===== config.mk =====
export PLATFORM = ihp-sg13g2
export DESIGN_NAME = lsq_mem_ctrl
export DESIGN_NICKNAME = d
export VERILOG_FILES = /design/src/rtl/lsq_mem_pkg.sv /design/src/rtl/lsq_mem_ctrl_load_extend.sv /design/src/rtl/lsq_mem_ctrl.sv
export SDC_FILE = /design/constraint.sdc
export NUM_CORES = 1
export LEC_CHECK = 0
export BUFFER_PORTS_ARGS = -buffer_cell sg13g2_buf_2
export CAP_MARGIN = 30
export CORE_MARGIN = 25
export CORE_UTILIZATION = 26
export CTS_CLUSTER_DIAMETER = 60
export DETAILED_ROUTE_END_ITERATION = 12
export SLEW_MARGIN = 0
export SYNTH_ARGS = -nofsm -noshare
export SYNTH_HDL_FRONTEND = slang
export SYNTH_SLANG_ARGS = --single-unit

===== constraint.sdc =====
create_clock -name clk -period 1.1 [get_ports clk]
set_clock_uncertainty 0.05 [all_clocks]
set_input_delay 0.055 -clock clk [delete_from_list [all_inputs] [get_ports clk]]
set_output_delay 0.055 -clock clk [all_outputs]
set_load 0.01 [all_outputs]

===== src/rtl/lsq_mem_pkg.sv =====
// rtl/lsq_mem_pkg.sv - shared FSM states, size codes, request struct and byte-count lookup
package lsq_mem_pkg;

  typedef enum logic [1:0] {
    IDLE   = 2'd0,
    ACCESS = 2'd1,
    WAIT   = 2'd2,
    RESP   = 2'd3
  } state_t;

  typedef enum logic [1:0] {
    SZ_B   = 2'b00,
    SZ_H   = 2'b01,
    SZ_W   = 2'b10,
    SZ_ILL = 2'b11
  } size_t;

  // Widest ROB tag the request struct can carry; the top slices its TAG_WIDTH out of it.
  localparam int TAG_MAX = 16;

  typedef struct packed {
    logic               wr;
    size_t              size;
    logic               unsgn;
    logic [31:0]        addr;
    logic [31:0]        wdata;
    logic [TAG_MAX-1:0] tag;
  } req_t;

  function automatic logic [2:0] nbytes_of(input size_t size);
    case (size)
      SZ_H:    return 3'd2;
      SZ_W:    return 3'd4;
      default: return 3'd1;
    endcase
  endfunction

endpackage


===== src/rtl/lsq_mem_ctrl_load_extend.sv =====
// rtl/lsq_mem_ctrl_load_extend.sv - masks the assembled load bytes and sign/zero-extends by size
module load_extend
  import lsq_mem_pkg::*;
(
  input  logic [31:0] raw,
  input  size_t       size,
  input  logic        unsgn,
  output logic [31:0] data
);

  // Extend from the top bit of the highest byte actually loaded; words pass through.
  always_comb begin
    data = raw;
    case (size)
      SZ_B:    data = {{24{~unsgn & raw[7]}}, raw[7:0]};
      SZ_H:    data = {{16{~unsgn & raw[15]}}, raw[15:0]};
      default: data = raw;
    endcase
  end

endmodule


===== src/rtl/lsq_mem_ctrl.sv =====
// rtl/lsq_mem_ctrl.sv - byte-serial load/store sequencer; LSQ_MEM_CTRL_MISALIGN_TRAP_EN traps misaligned half/word
module lsq_mem_ctrl
  import lsq_mem_pkg::*;
#(
  parameter int ADDR_WIDTH = 20,
  parameter int TAG_WIDTH  = 6,
  parameter int MEM_RD_LAT = 1
) (
  input  logic                  clk,
  input  logic                  rst,
  input  logic                  req_valid,
  output logic                  req_ready,
  input  logic                  req_wr,
  input  logic [1:0]            req_size,
  input  logic                  req_unsigned,
  input  logic [31:0]           req_addr,
  input  logic [31:0]           req_wdata,
  input  logic [TAG_WIDTH-1:0]  req_tag,
  output logic                  resp_valid,
  input  logic                  resp_ready,
  output logic [31:0]           resp_data,
  output logic [TAG_WIDTH-1:0]  resp_tag,
  output logic                  resp_wr,
  output logic                  resp_err,
  output logic                  mem_cs,
  output logic                  mem_re,
  output logic                  mem_wr,
  output logic [ADDR_WIDTH-1:0] mem_addr,
  output logic [7:0]            mem_wdata,
  input  logic [7:0]            mem_rdata
);

  localparam logic [2:0] LAT_LAST = 3'(MEM_RD_LAT - 1);

  state_t                state, next_state;
  req_t                  req_q;
  logic [2:0]            cnt, nbytes, lat;
  logic                  err_q, fault, last_byte, lat_done;
  logic [31:0]           asm_q, load_data;
  logic [ADDR_WIDTH-1:0] cur_addr;

  assign cur_addr  = req_q.addr[ADDR_WIDTH-1:0] + ADDR_WIDTH'(cnt);
  assign last_byte = (cnt == nbytes - 3'd1);
  assign lat_done  = (lat == LAT_LAST);

  // Classify the incoming request: illegal size always faults, misalignment only when trapping.
  always_comb begin
    fault = (req_size == SZ_ILL);
`ifdef LSQ_MEM_CTRL_MISALIGN_TRAP_EN
    if (req_size == SZ_H && req_addr[0]) fault = 1'b1;
    if (req_size == SZ_W && req_addr[1:0] != 2'b00) fault = 1'b1;
`endif
  end

  load_extend u_load_extend (
    .raw   (asm_q),
    .size  (req_q.size),
    .unsgn (req_q.unsgn),
    .data  (load_data)
  );

  // State register.
  always_ff @(posedge clk or negedge rst) begin
    if (!rst) state <= IDLE;
    else      state <= next_state;
  end

  // Next state and memory/handshake strobes, all decoded from the current state.
  always_comb begin
    next_state = state;
    req_ready  = 1'b0;
    resp_valid = 1'b0;
    mem_cs     = 1'b0;
    mem_re     = 1'b0;
    mem_wr     = 1'b0;
    mem_addr   = '0;
    mem_wdata  = 8'h00;
    case (state)
      IDLE: begin
        req_ready = rst;
        if (req_valid) next_state = fault ? RESP : ACCESS;
      end
      ACCESS: begin
        mem_cs   = 1'b1;
        mem_addr = cur_addr;
        if (req_q.wr) begin
          mem_wr    = 1'b1;
          mem_wdata = req_q.wdata[{cnt[1:0], 3'b000} +: 8];
          if (last_byte) next_state = RESP;
        end else begin
          mem_re     = 1'b1;
          next_state = WAIT;
        end
      end
      WAIT: begin
        mem_cs   = 1'b1;
        mem_addr = cur_addr;
        if (lat_done) next_state = last_byte ? RESP : ACCESS;
      end
      RESP: begin
        resp_valid = 1'b1;
        if (resp_ready) next_state = IDLE;
      end
      default: next_state = IDLE;
    endcase
  end

  // Response fields only show in RESP so that everything reads 0 elsewhere, including reset.
  always_comb begin
    resp_err  = (state == RESP) && err_q;
    resp_wr   = (state == RESP) && req_q.wr;
    resp_tag  = (state == RESP) ? req_q.tag[TAG_WIDTH-1:0] : '0;
    resp_data = (state == RESP && !req_q.wr && !err_q) ? load_data : 32'h0;
  end

  // Request capture, byte counter, read-latency counter and load byte assembly.
  always_ff @(posedge clk or negedge rst) begin
    if (!rst) begin
      req_q  <= '0;
      cnt    <= 3'd0;
      nbytes <= 3'd1;
      lat    <= 3'd0;
      err_q  <= 1'b0;
      asm_q  <= 32'h0;
    end else begin
      case (state)
        IDLE: if (req_valid) begin
          req_q.wr    <= req_wr;
          req_q.size  <= size_t'(req_size);
          req_q.unsgn <= req_unsigned;
          req_q.addr  <= req_addr;
          req_q.wdata <= req_wdata;
          req_q.tag   <= TAG_MAX'(req_tag);
          cnt         <= 3'd0;
          nbytes      <= nbytes_of(size_t'(req_size));
          lat         <= 3'd0;
          err_q       <= fault;
          asm_q       <= 32'h0;
        end
        ACCESS: begin
          lat <= 3'd0;
          if (req_q.wr) cnt <= cnt + 3'd1;
        end
        WAIT: begin
          if (lat_done) begin
            asm_q[{cnt[1:0], 3'b000} +: 8] <= mem_rdata;
            cnt <= cnt + 3'd1;
          end else begin
            lat <= lat + 3'd1;
          end
        end
        default: ;
      endcase
    end
  end

endmodule

==> flow_summary.json, run 1 <==
{
  "busiest_layer": "Metal2",
  "combPwrFrac": 0.436,
  "reg2reg_depth": 7,
  "clkPwrFrac": 0.165,
  "crit_type": "flip-flop to output pin",
  "routed_via_density": 5.52,
  "max-vdd-ir-drop_uv": 28500,
  "endpoint_kind": "output pin",
  "fin_nets": 994,
  "vias": 5030,
  "p_per_area_mw_per_mm2": 1270,
  "cts_tree": "done",
  "ant_nets": 0,
  "fin_crit_ns": 1.49,
  "required_ns": 1.00,
  "cts_buffer_depth": 2,
  "p_seq_frac": 0.399,
  "drv_fanout": 1,
  "diodes": 0,
  "critPathMostFrequentCell": "buf_1",
  "syn2layout_area_growth_pct": 55.8,
  "hold_path.class": "input pin to asynchronous set/reset pin",
  "final.setup.worst_slack_ns": -0.392,
  "antenna_found_initial": 0,
  "initial_core_util": 0.264,
  "r2r_start": "state[1]",
  "syn-cell-area_mm2": 0.0103,
  "avgSynthCellArea_um2": 18.9,
  "setup_viol": 160,
  "drt_wl_total_um": 26800,
  "first_iter_violations": 185,
  "fmax_mhz": 670,
  "rr_endpoint": "asm_q[12]",
  "die_area_mm2": 0.0620,
  "port_buffers": 146,
  "final_core_util": 0.411,
  "final.setup.tns_ns": -15.21,
  "post_drt_wl_per_cell_um": 29.4,
  "netlist_instances": 544,
  "finalCritPeriodShare": 1.36,
  "place_congestion": 0.541,
  "crit_chain": "and3_2 > buf_1 > nand4_1 > buf_4 > buf_1 > nor3_2 > xnor2_1 > nor2_2 > buf_2",
  "ys_warn_count": 1,
  "worstMarginPinSlew_ns": 0.233,
  "clk_latency_ns": 0.30,
  "failed_checks": "fanout limit, setup timing",
  "clock_sink_count": 106,
  "rrSetupSlack_ns": -0.10,
  "cts_inserted_buffers": 17,
  "grt_max_degree": 17,
  "num_tap_cells": 0,
  "slowest_delay_ns": 0.18,
  "grt_use_metal2": 0.137,
  "cts.htree.levels": 4,
  "use_metal3": 0.0906,
  "io_pins": 159,
  "leakagePower_nw": 1590,
  "p_int_w": 0.0150,
  "die_height_um": 249,
  "swShare": 0.264,
  "grt_pass1_wl_um": 39000,
  "cp_max_fo": 6,
  "coreArea_mm2": 0.0390,
  "hpwl_um": 19300,
  "cap_violations": 0,
  "die_width_um": 249,
  "dr.pass1.iters": 4,
  "root_buffer": "buf_8",
  "finalHoldViolations": 0,
  "critical_path_arrival_ns": 1.39,
  "first_global_vias": 5336,
  "drive_gt1_frac": 0.382,
  "rows": 52,
  "synth_nets": 630,
  "dp_slack_ns": -0.0929,
  "synth-seq-cells": 106,
  "grt_setup_unrepaired": "yes",
  "status": "finished with violations",
  "ys.flop_type": "dfrbpq_1",
  "clk_pin_slew_ns": 0.03,
  "start_kind": "flip-flop",
  "synth_cell_type_count": 35,
  "grtUsageTotal": 0.0557,
  "gr-total-overflow": 0,
  "ys_seq_area_frac": 0.505,
  "drc": 0,
  "switchingPower_w": 0.00539,
  "crit_slowest_cell": "dfrbpq_1",
  "gr-usage-metal4": 0.000350,
  "slew_headroom": 0.907,
  "slew_viol_final": 0
}
-- repair_timing --
action | CTS | global route
gates resized for setup | 149 | 77
pin swaps | 34 | 34
hold endpoints to repair | 100 | 0
endpoints found under the setup margin | 105 | 133
setup buffers | 42 | 18
hold buffers | 75 | 0
-- flip-flops by register name, summed over array words and instances (netlist names) --
register and count:
state 2, cnt 3, err_q 1, asm_q 32
nbytes 3, req_q 62, lat 3
-- through the flow --
step	cells	hold WS, ns	power (W)	cell area, um2
2_1_floorplan	544	0.102	0.0123	10300
3_3_place_gp	762	0.197	0.0142	12100
3_5_place_dp	762	0.198	0.0142	12100
4_1_cts	902	0.0911	0.0198	15500
5_1_grt	912	0.0957	0.0214	16000
6_report	912	0.0888	0.0204	16000
-- worst max-delay path, delay by kind of cell (launching register included) --
kind,cells,cell delay [ns]
simple gates,4,0.41
buf+inv,4,0.38
flops,1,0.18
xor+xnor,1,0.11
-- synth_stat cells, types with 5 or more instances --
cell type | n | area (um2)
xnor2_1 | 17 | 247
nand3_1 | 6 | 54.4
nor2_1 | 38 | 276
a21oi_1 | 27 | 245
buf_1 | 15 | 109
nand3b_1 | 6 | 76.2
inv_1 | 11 | 59.9
mux4_1 | 8 | 305
nand2_1 | 76 | 552
mux2_1 | 65 | 1180
buf_8 | 5 | 118
nand2b_1 | 5 | 45.4
nor3_2 | 9 | 147
nor2b_1 | 13 | 118
and2_1 | 26 | 236
dfrbpq_1 | 106 | 5190
buf_4 | 11 | 160
o21ai_1 | 52 | 472
buf_2 | 9 | 81.6
-- final cells by class --
type                    count  area [um2]
fillers                  2311       22900
repair buffers            388        5240
flip-flops and latches    106        5210
multi-input cells         384        4700
clock buffers              17         749
inverters                  11        83.5
clock inverters             6        32.7
-- power groups by stage --
| stage | combinational [W] | sequential (W) | clock, W |
|---|---|---|---|
| 2_1_floorplan | 0.00428 | 0.00799 | 0 |
| 3_3_place_gp | 0.00603 | 0.00815 | 0 |
| 3_5_place_dp | 0.00608 | 0.00817 | 0 |
| 4_1_cts | 0.00822 | 0.00815 | 0.00345 |
| 5_1_grt | 0.00955 | 0.00832 | 0.00357 |
| 6_report | 0.00889 | 0.00815 | 0.00337 |
-- cell families (layout without fill, tap and decap cells) --
| family | count (synthesis) | count (layout) | share of synthesized area |
|---|---|---|---|
| xor+xnor | 21 | 21 | 0.0296 |
| buf+inv | 54 | 422 | 0.0646 |
| simple gates | 202 | 202 | 0.176 |
| flops | 106 | 106 | 0.505 |
| compound gates | 87 | 87 | 0.0792 |
| mux | 74 | 74 | 0.146 |
-- cells in the final DEF, fill, tap and decap left out, types with 24 or more instances in the layout --
cell	netlist	routed
buf_16	3	37
dlygate4sd3_1	0	75
buf_1	15	79
buf_8	5	32
o21ai_1	52	52
mux2_1	65	65
nor2_1	38	25
a21oi_2	0	24
buf_2	9	162
nand2_1	76	60
dfrbpq_1	106	96
-- worst max-delay path by stage --
stage | cells after the start | to | start | slack [ns]
floorplan | 8 | mem_addr[9] | cnt[1] | 0.02
global placement | 8 | mem_addr[12] | req_q[49] | -0.08
detailed placement | 8 | mem_addr[12] | req_q[56] | -0.09
CTS | 8 | mem_addr[12] | req_q[54] | -0.42
global route | 9 | mem_addr[13] | req_q[54] | -0.52
finish | 9 | mem_addr[10] | req_q[54] | -0.39
-- per-layer routing --
layer,wire (um),share of wire,vias up
Metal3,11800,0.44,56
Metal1,-,-,2665
Metal4,302,0.011,0
Metal5,0,0,-
Metal2,14700,0.55,2309
No activity file was read; power rests on OpenSTA's default activity.
==> inputs of run 2 (changes only) <==
- CORE_ASPECT_RATIO: not set -> 2
==> run 2 against run 1 <==
Compared with the run above:
- the flow still finishes with violations (fanout limit, setup timing)
- die area rose by 1.9%
- clock-buffer cell count did not move
- clock power rose by 1%
- non-clock buffer count fell by 9
- register-to-register slack improved by 0.07 ns
- final cell count fell by 0.99%
- sequential share of layout area rose by 1.5 points
- setup slack improved by 0.093 ns
- core utilization fell by 2.1 points
- global-route usage rose by 0.11 points
- sequential cell count did not move
- worst hold slack got worse by 0.024 ns
==> flow_summary.json, run 2 (same netlist as run 1, synthesis figures left out) <==
{
  "status": "finished with violations",
  "failed_checks": "fanout limit, setup timing",
  "route.metal3.wl_um": 9830,
  "p_per_area_mw_per_mm2": 1270,
  "cap_violations": 0,
  "rows": 74,
  "cts_inserted_buffers": 17,
  "initial_core_util": 0.262,
  "root_buffer": "buf_16",
  "dp_slack_ns": -0.0866,
  "final.setup.worst_slack_ns": -0.299,
  "critical_path_arrival_ns": 1.29,
  "worstMarginPinSlew_ns": 0.234,
  "vias": 5009,
  "place_congestion": 0.529,
  "max-vdd-ir-drop_uv": 18400,
  "coreArea_mm2": 0.0392,
  "routed_via_density": 5.55,
  "hpwl_um": 20400,
  "cp_max_fo": 7,
  "hold_ws_ns": 0.0652,
  "reg.largest.list": "req_q (62), asm_q (32)",
  "clock_sink_count": 106,
  "finalCritPeriodShare": 1.27,
  "fillers": 2391,
  "fmax_mhz": 715,
  "gr-usage-metal4": 0.00146,
  "endpoint_kind": "output pin",
  "p_seq_frac": 0.418,
  "port_buffers": 146,
  "crit_type": "flip-flop to output pin",
  "first_iter_violations": 179,
  "syn2layout_area_growth_pct": 48.6,
  "cts.htree.levels": 4,
  "grtUsageTotal": 0.0568,
  "wl_metal2_um": 15700,
  "clkPwrFrac": 0.176,
  "die_width_um": 191,
  "grt_setup_unrepaired": "yes",
  "first_global_vias": 5221,
  "cts_buffer_depth": 2,
  "drive_gt1_frac": 0.370,
  "final_common_cell": "buf_2",
  "diodes": 0,
  "antenna_found_initial": 0,
  "cts_tree": "done",
  "drv_fanout": 1,
  "setup_viol": 62,
  "slew_headroom": 0.907,
  "num_tap_cells": 0,
  "finalHoldViolations": 0,
  "start_kind": "flip-flop",
  "fin_crit_ns": 1.40,
  "combPwrFrac": 0.407,
  "slew_viol_final": 0,
  "clk_pin_slew_ns": 0.03,
  "grt_pass1_wl_um": 39600,
  "metal4_wirelength_um": 818,
  "drc": 0,
  "die_area_mm2": 0.0632,
  "ant_nets": 0,
  "busiest_layer": "Metal2",
  "swShare": 0.269,
  "post_drt_wl_per_cell_um": 29.2,
  "grt_max_degree": 17,
  "multi_input_area_mm2": 0.00466,
  "use_metal3": 0.0753,
  "ff_latch_area_mm2": 0.00521,
  "drt_wl_total_um": 26400,
  "gr-total-overflow": 0,
  "dr.pass1.iters": 4,
  "io_pins": 159,
  "fin_nets": 985,
  "grt_use_metal2": 0.159,
  "final.setup.tns_ns": -6.42,
  "largest_reg_flops": 62,
  "clk_latency_ns": 0.22,
  "top_register": "req_q",
  "p_int_w": 0.0142,
  "leakagePower_nw": 1630,
  "hold_path.class": "input pin to flip-flop",
  "power_w": 0.0194,
  "switchingPower_w": 0.00523,
  "required_ns": 1.00,
  "die_height_um": 331,
  "layout_common_cells": "buf_2 (175), dfrbpq_1 (99), buf_1 (78)"
}
run 2: stage by stage:
step	utilization	instances	instance area (um2)
after floorplan	-	544	10300
after CTS	0.384	897	15100
after global routing	0.390	903	15300
after detailed placement	0.315	773	12400
after global placement	0.315	773	12400
final	0.390	903	15300
run 2: final timing paths:
check | start | endpoint | slack, ns | cells past startpoint
setup / recovery | req_q[49] | mem_addr[8] | -0.30 | 8
hold / removal | resp_ready | state[1] | 0.07 | 3
setup reg to reg | lat[0] | cnt[2] | -0.03 | 7
hold reg to reg | asm_q[5] | asm_q[5] | 0.23 | 2
max in group asynchronous | rst | asm_q[31] | 0.46 | 3
min in group asynchronous | rst | req_q[52] | 0.09 | 1
run 2: layer usage:
| metal | up-vias | share of wire |
|---|---|---|
| Metal5 | - | 0 |
| Metal4 | 0 | 0.031 |
| Metal3 | 105 | 0.37 |
| Metal2 | 2241 | 0.60 |
| Metal1 | 2663 | - |
run 2: power groups by stage:
stage	Clock (W)	Sequential, W	Combinational [W]
2_1_floorplan	0	0.00799	0.00428
3_3_place_gp	0	0.00814	0.00643
3_5_place_dp	0	0.00817	0.00648
4_1_cts	0.00351	0.00814	0.00763
5_1_grt	0.00365	0.00828	0.00858
6_report	0.00342	0.00812	0.00791
run 2: area by class of cell:
class,instances,share of cell area
Inverter,11,0.00415
Clock buffer,17,0.0505
Timing Repair Buffer,379,0.298
Clock inverter,6,0.00214
Multi-Input combinational cell,384,0.305
Sequential cell,106,0.341
run 2: critical path: stages (launching register included):
cell      delay, ns
dfrbpq_2       0.19
or2_1          0.11
a221oi_1       0.16
buf_4          0.19
buf_8          0.09
nor3_1         0.04
xnor2_1        0.11
nor2_1         0.08
buf_2          0.10
run 2: timing repair:
item	in CTS	in global routing
gates resized for setup	91	43
hold buffers	64	0
endpoints found under the setup margin	100	167
pin swaps	35	35
hold endpoints to repair	65	0
setup buffers	38	16
==> inputs of run 3 (changes only) <==
- REMOVE_ABC_BUFFERS: not set -> 1
==> run 3 against run 2 <==
Compared with the run above:
- the run still ends with fanout limit, setup timing unresolved
- total power is 4.1% higher
- first-iteration DRC count increased by 10%
- combinational power grew 10%
- sequential cell count did not move
- non-clock buffer count increased by 8
- worst hold slack worse by 0.035 ns
- core utilization grew 1.1 points
- clock power is essentially flat
- final cell count up 0.89%
- sequential power about the same
- fmax up 3.2%
- critical path type unchanged
==> flow_summary.json, run 3 (same netlist as run 1, synthesis figures left out) <==
{
  "switchingPower_w": 0.00536,
  "ant_nets": 0,
  "final_common_cell": "buf_2",
  "max-vdd-ir-drop_uv": 13700,
  "clock_sink_count": 106,
  "crit_type": "flip-flop to output pin",
  "root_buffer": "buf_16",
  "die_width_um": 191,
  "route.metal3.wl_um": 10200,
  "slew_headroom": 0.900,
  "largest_reg_flops": 62,
  "final_core_util": 0.401,
  "crit_chain": "or2_1 > a221oi_1 > buf_4 > buf_1 > nor3_2 > xnor2_1 > nor2_1 > buf_2",
  "power_w": 0.0202,
  "p_seq_frac": 0.401,
  "p_int_w": 0.0149,
  "first_iter_violations": 197,
  "swShare": 0.265,
  "top_register": "req_q",
  "setup_viol": 92,
  "clkPwrFrac": 0.168,
  "drv_fanout": 1,
  "cts_inserted_buffers": 17,
  "endpoint_kind": "output pin",
  "start_kind": "flip-flop",
  "failed_checks": "fanout limit, setup timing",
  "finalHoldViolations": 0,
  "post_drt_wl_per_cell_um": 28.7,
  "dp_slack_ns": -0.108,
  "fin_nets": 993,
  "syn2layout_area_growth_pct": 52.9,
  "vias": 5011,
  "die_height_um": 331,
  "dr.pass1.iters": 4,
  "wl_metal2_um": 15400,
  "rows": 74,
  "final.setup.worst_slack_ns": -0.255,
  "hold_path.class": "input pin to flip-flop",
  "crit_slowest_cell": "dfrbpq_2",
  "grt_max_degree": 17,
  "cts_tree": "done",
  "cap_violations": 0,
  "leakagePower_nw": 1610,
  "port_buffers": 146,
  "combPwrFrac": 0.431,
  "required_ns": 1.00,
  "slowest_delay_ns": 0.18,
  "grtUsageTotal": 0.0546,
  "drc": 0,
  "first_global_vias": 5210,
  "clk_latency_ns": 0.22,
  "io_pins": 159,
  "antenna_found_initial": 0,
  "drive_gt1_frac": 0.381,
  "grt_setup_unrepaired": "yes",
  "critical_path_arrival_ns": 1.25,
  "reg.largest.list": "req_q (62), asm_q (32)",
  "metal4_wirelength_um": 538,
  "cts.htree.levels": 4,
  "num_tap_cells": 0,
  "finalCritPeriodShare": 1.23,
  "place_congestion": 0.516,
  "slew_viol_final": 0,
  "cp_max_fo": 8,
  "hpwl_um": 20100,
  "routed_via_density": 5.50,
  "coreArea_mm2": 0.0392,
  "clk_pin_slew_ns": 0.03,
  "fmax_mhz": 738,
  "layout_common_cells": "buf_2 (163), dfrbpq_1 (98), buf_1 (86)",
  "initial_core_util": 0.262,
  "fillers": 2403,
  "cpLargestDelayFamily": "buffers and inverters",
  "drt_wl_total_um": 26200,
  "cts_buffer_depth": 2,
  "p_per_area_mw_per_mm2": 1290,
  "gr-total-overflow": 0,
  "crit_buf_inv": 3,
  "worstMarginPinSlew_ns": 0.251,
  "die_area_mm2": 0.0632,
  "fin_crit_ns": 1.36,
  "status": "finished with violations",
  "diodes": 0,
  "grt_pass1_wl_um": 38300
}
[run 3: final timing paths]
kind                            depth (start not counted)       from  slack [ns]            to
worst max-delay path                                    8     cnt[1]       -0.26  mem_addr[13]
worst min-delay path                                    3  req_valid        0.03      state[1]
worst max register to register                          6     lat[2]       -0.05      asm_q[1]
worst min register to register                          2   asm_q[3]        0.23      asm_q[3]
max in group asynchronous                               3        rst        0.51      asm_q[6]
min in group asynchronous                               1        rst        0.09     req_q[16]
[run 3: tightest hold or removal path: cells and delay by family]
family,cells,cell delay [ns]
buffers and inverters,1,0.09
AO/OA/AOI/OAI,1,0.06
AND/OR/NAND/NOR,1,0.05
[run 3: cell type report]
cell class / count / area (um2) / area share
inverters: 11 / 76.2 / 0.00485
repair buffers: 387 / 4950 / 0.315
multi-input cells: 384 / 4690 / 0.298
clock inverters: 6 / 32.7 / 0.00208
flip-flops and latches: 106 / 5210 / 0.331
clock buffers: 17 / 771 / 0.0490
[run 3: power by group through the flow]
stage	logic, W	registers (W)	clock network [W]
5_1_grt	0.00941	0.00826	0.00362
3_3_place_gp	0.00616	0.00810	0
3_5_place_dp	0.00622	0.00814	0
2_1_floorplan	0.00352	0.00822	0
4_1_cts	0.00792	0.00812	0.00346
6_report	0.00872	0.00812	0.00340
[run 3: routing by layer]
| layer | part of all wire | track usage | vias to the layer above |
|---|---|---|---|
| Metal5 | 0 | 0 | - |
| Metal4 | 0.021 | 0.000693 | 0 |
| Metal3 | 0.39 | 0.0764 | 88 |
| Metal2 | 0.59 | 0.149 | 2247 |
| Metal1 | - | - | 2676 |
[run 3: repair_timing]
action                                 in CTS  in global routing
pin swaps                                  29                 24
resized for setup                         117                 74
hold buffers                               61                  1
gates cloned                                0                  0
endpoints found under the hold margin      61                  1
setup endpoints to repair                 141                166
setup buffers                              49                 28
[run 3: per-stage QoR]
| step | std cells | instance area [um2] | setup TNS, ns | hold WS [ns] |
|---|---|---|---|---|
| finish | 911 | 15700 | -8.76 | 0.0301 |
| global route | 911 | 15700 | -17.82 | 0.0193 |
| CTS | 900 | 15200 | -7.77 | 0.00244 |
| detailed placement | 770 | 12200 | -3.12 | 0.198 |
| global placement | 770 | 12200 | -2.45 | 0.197 |
| floorplan | 501 | 9680 | -106.57 | 0.102 |
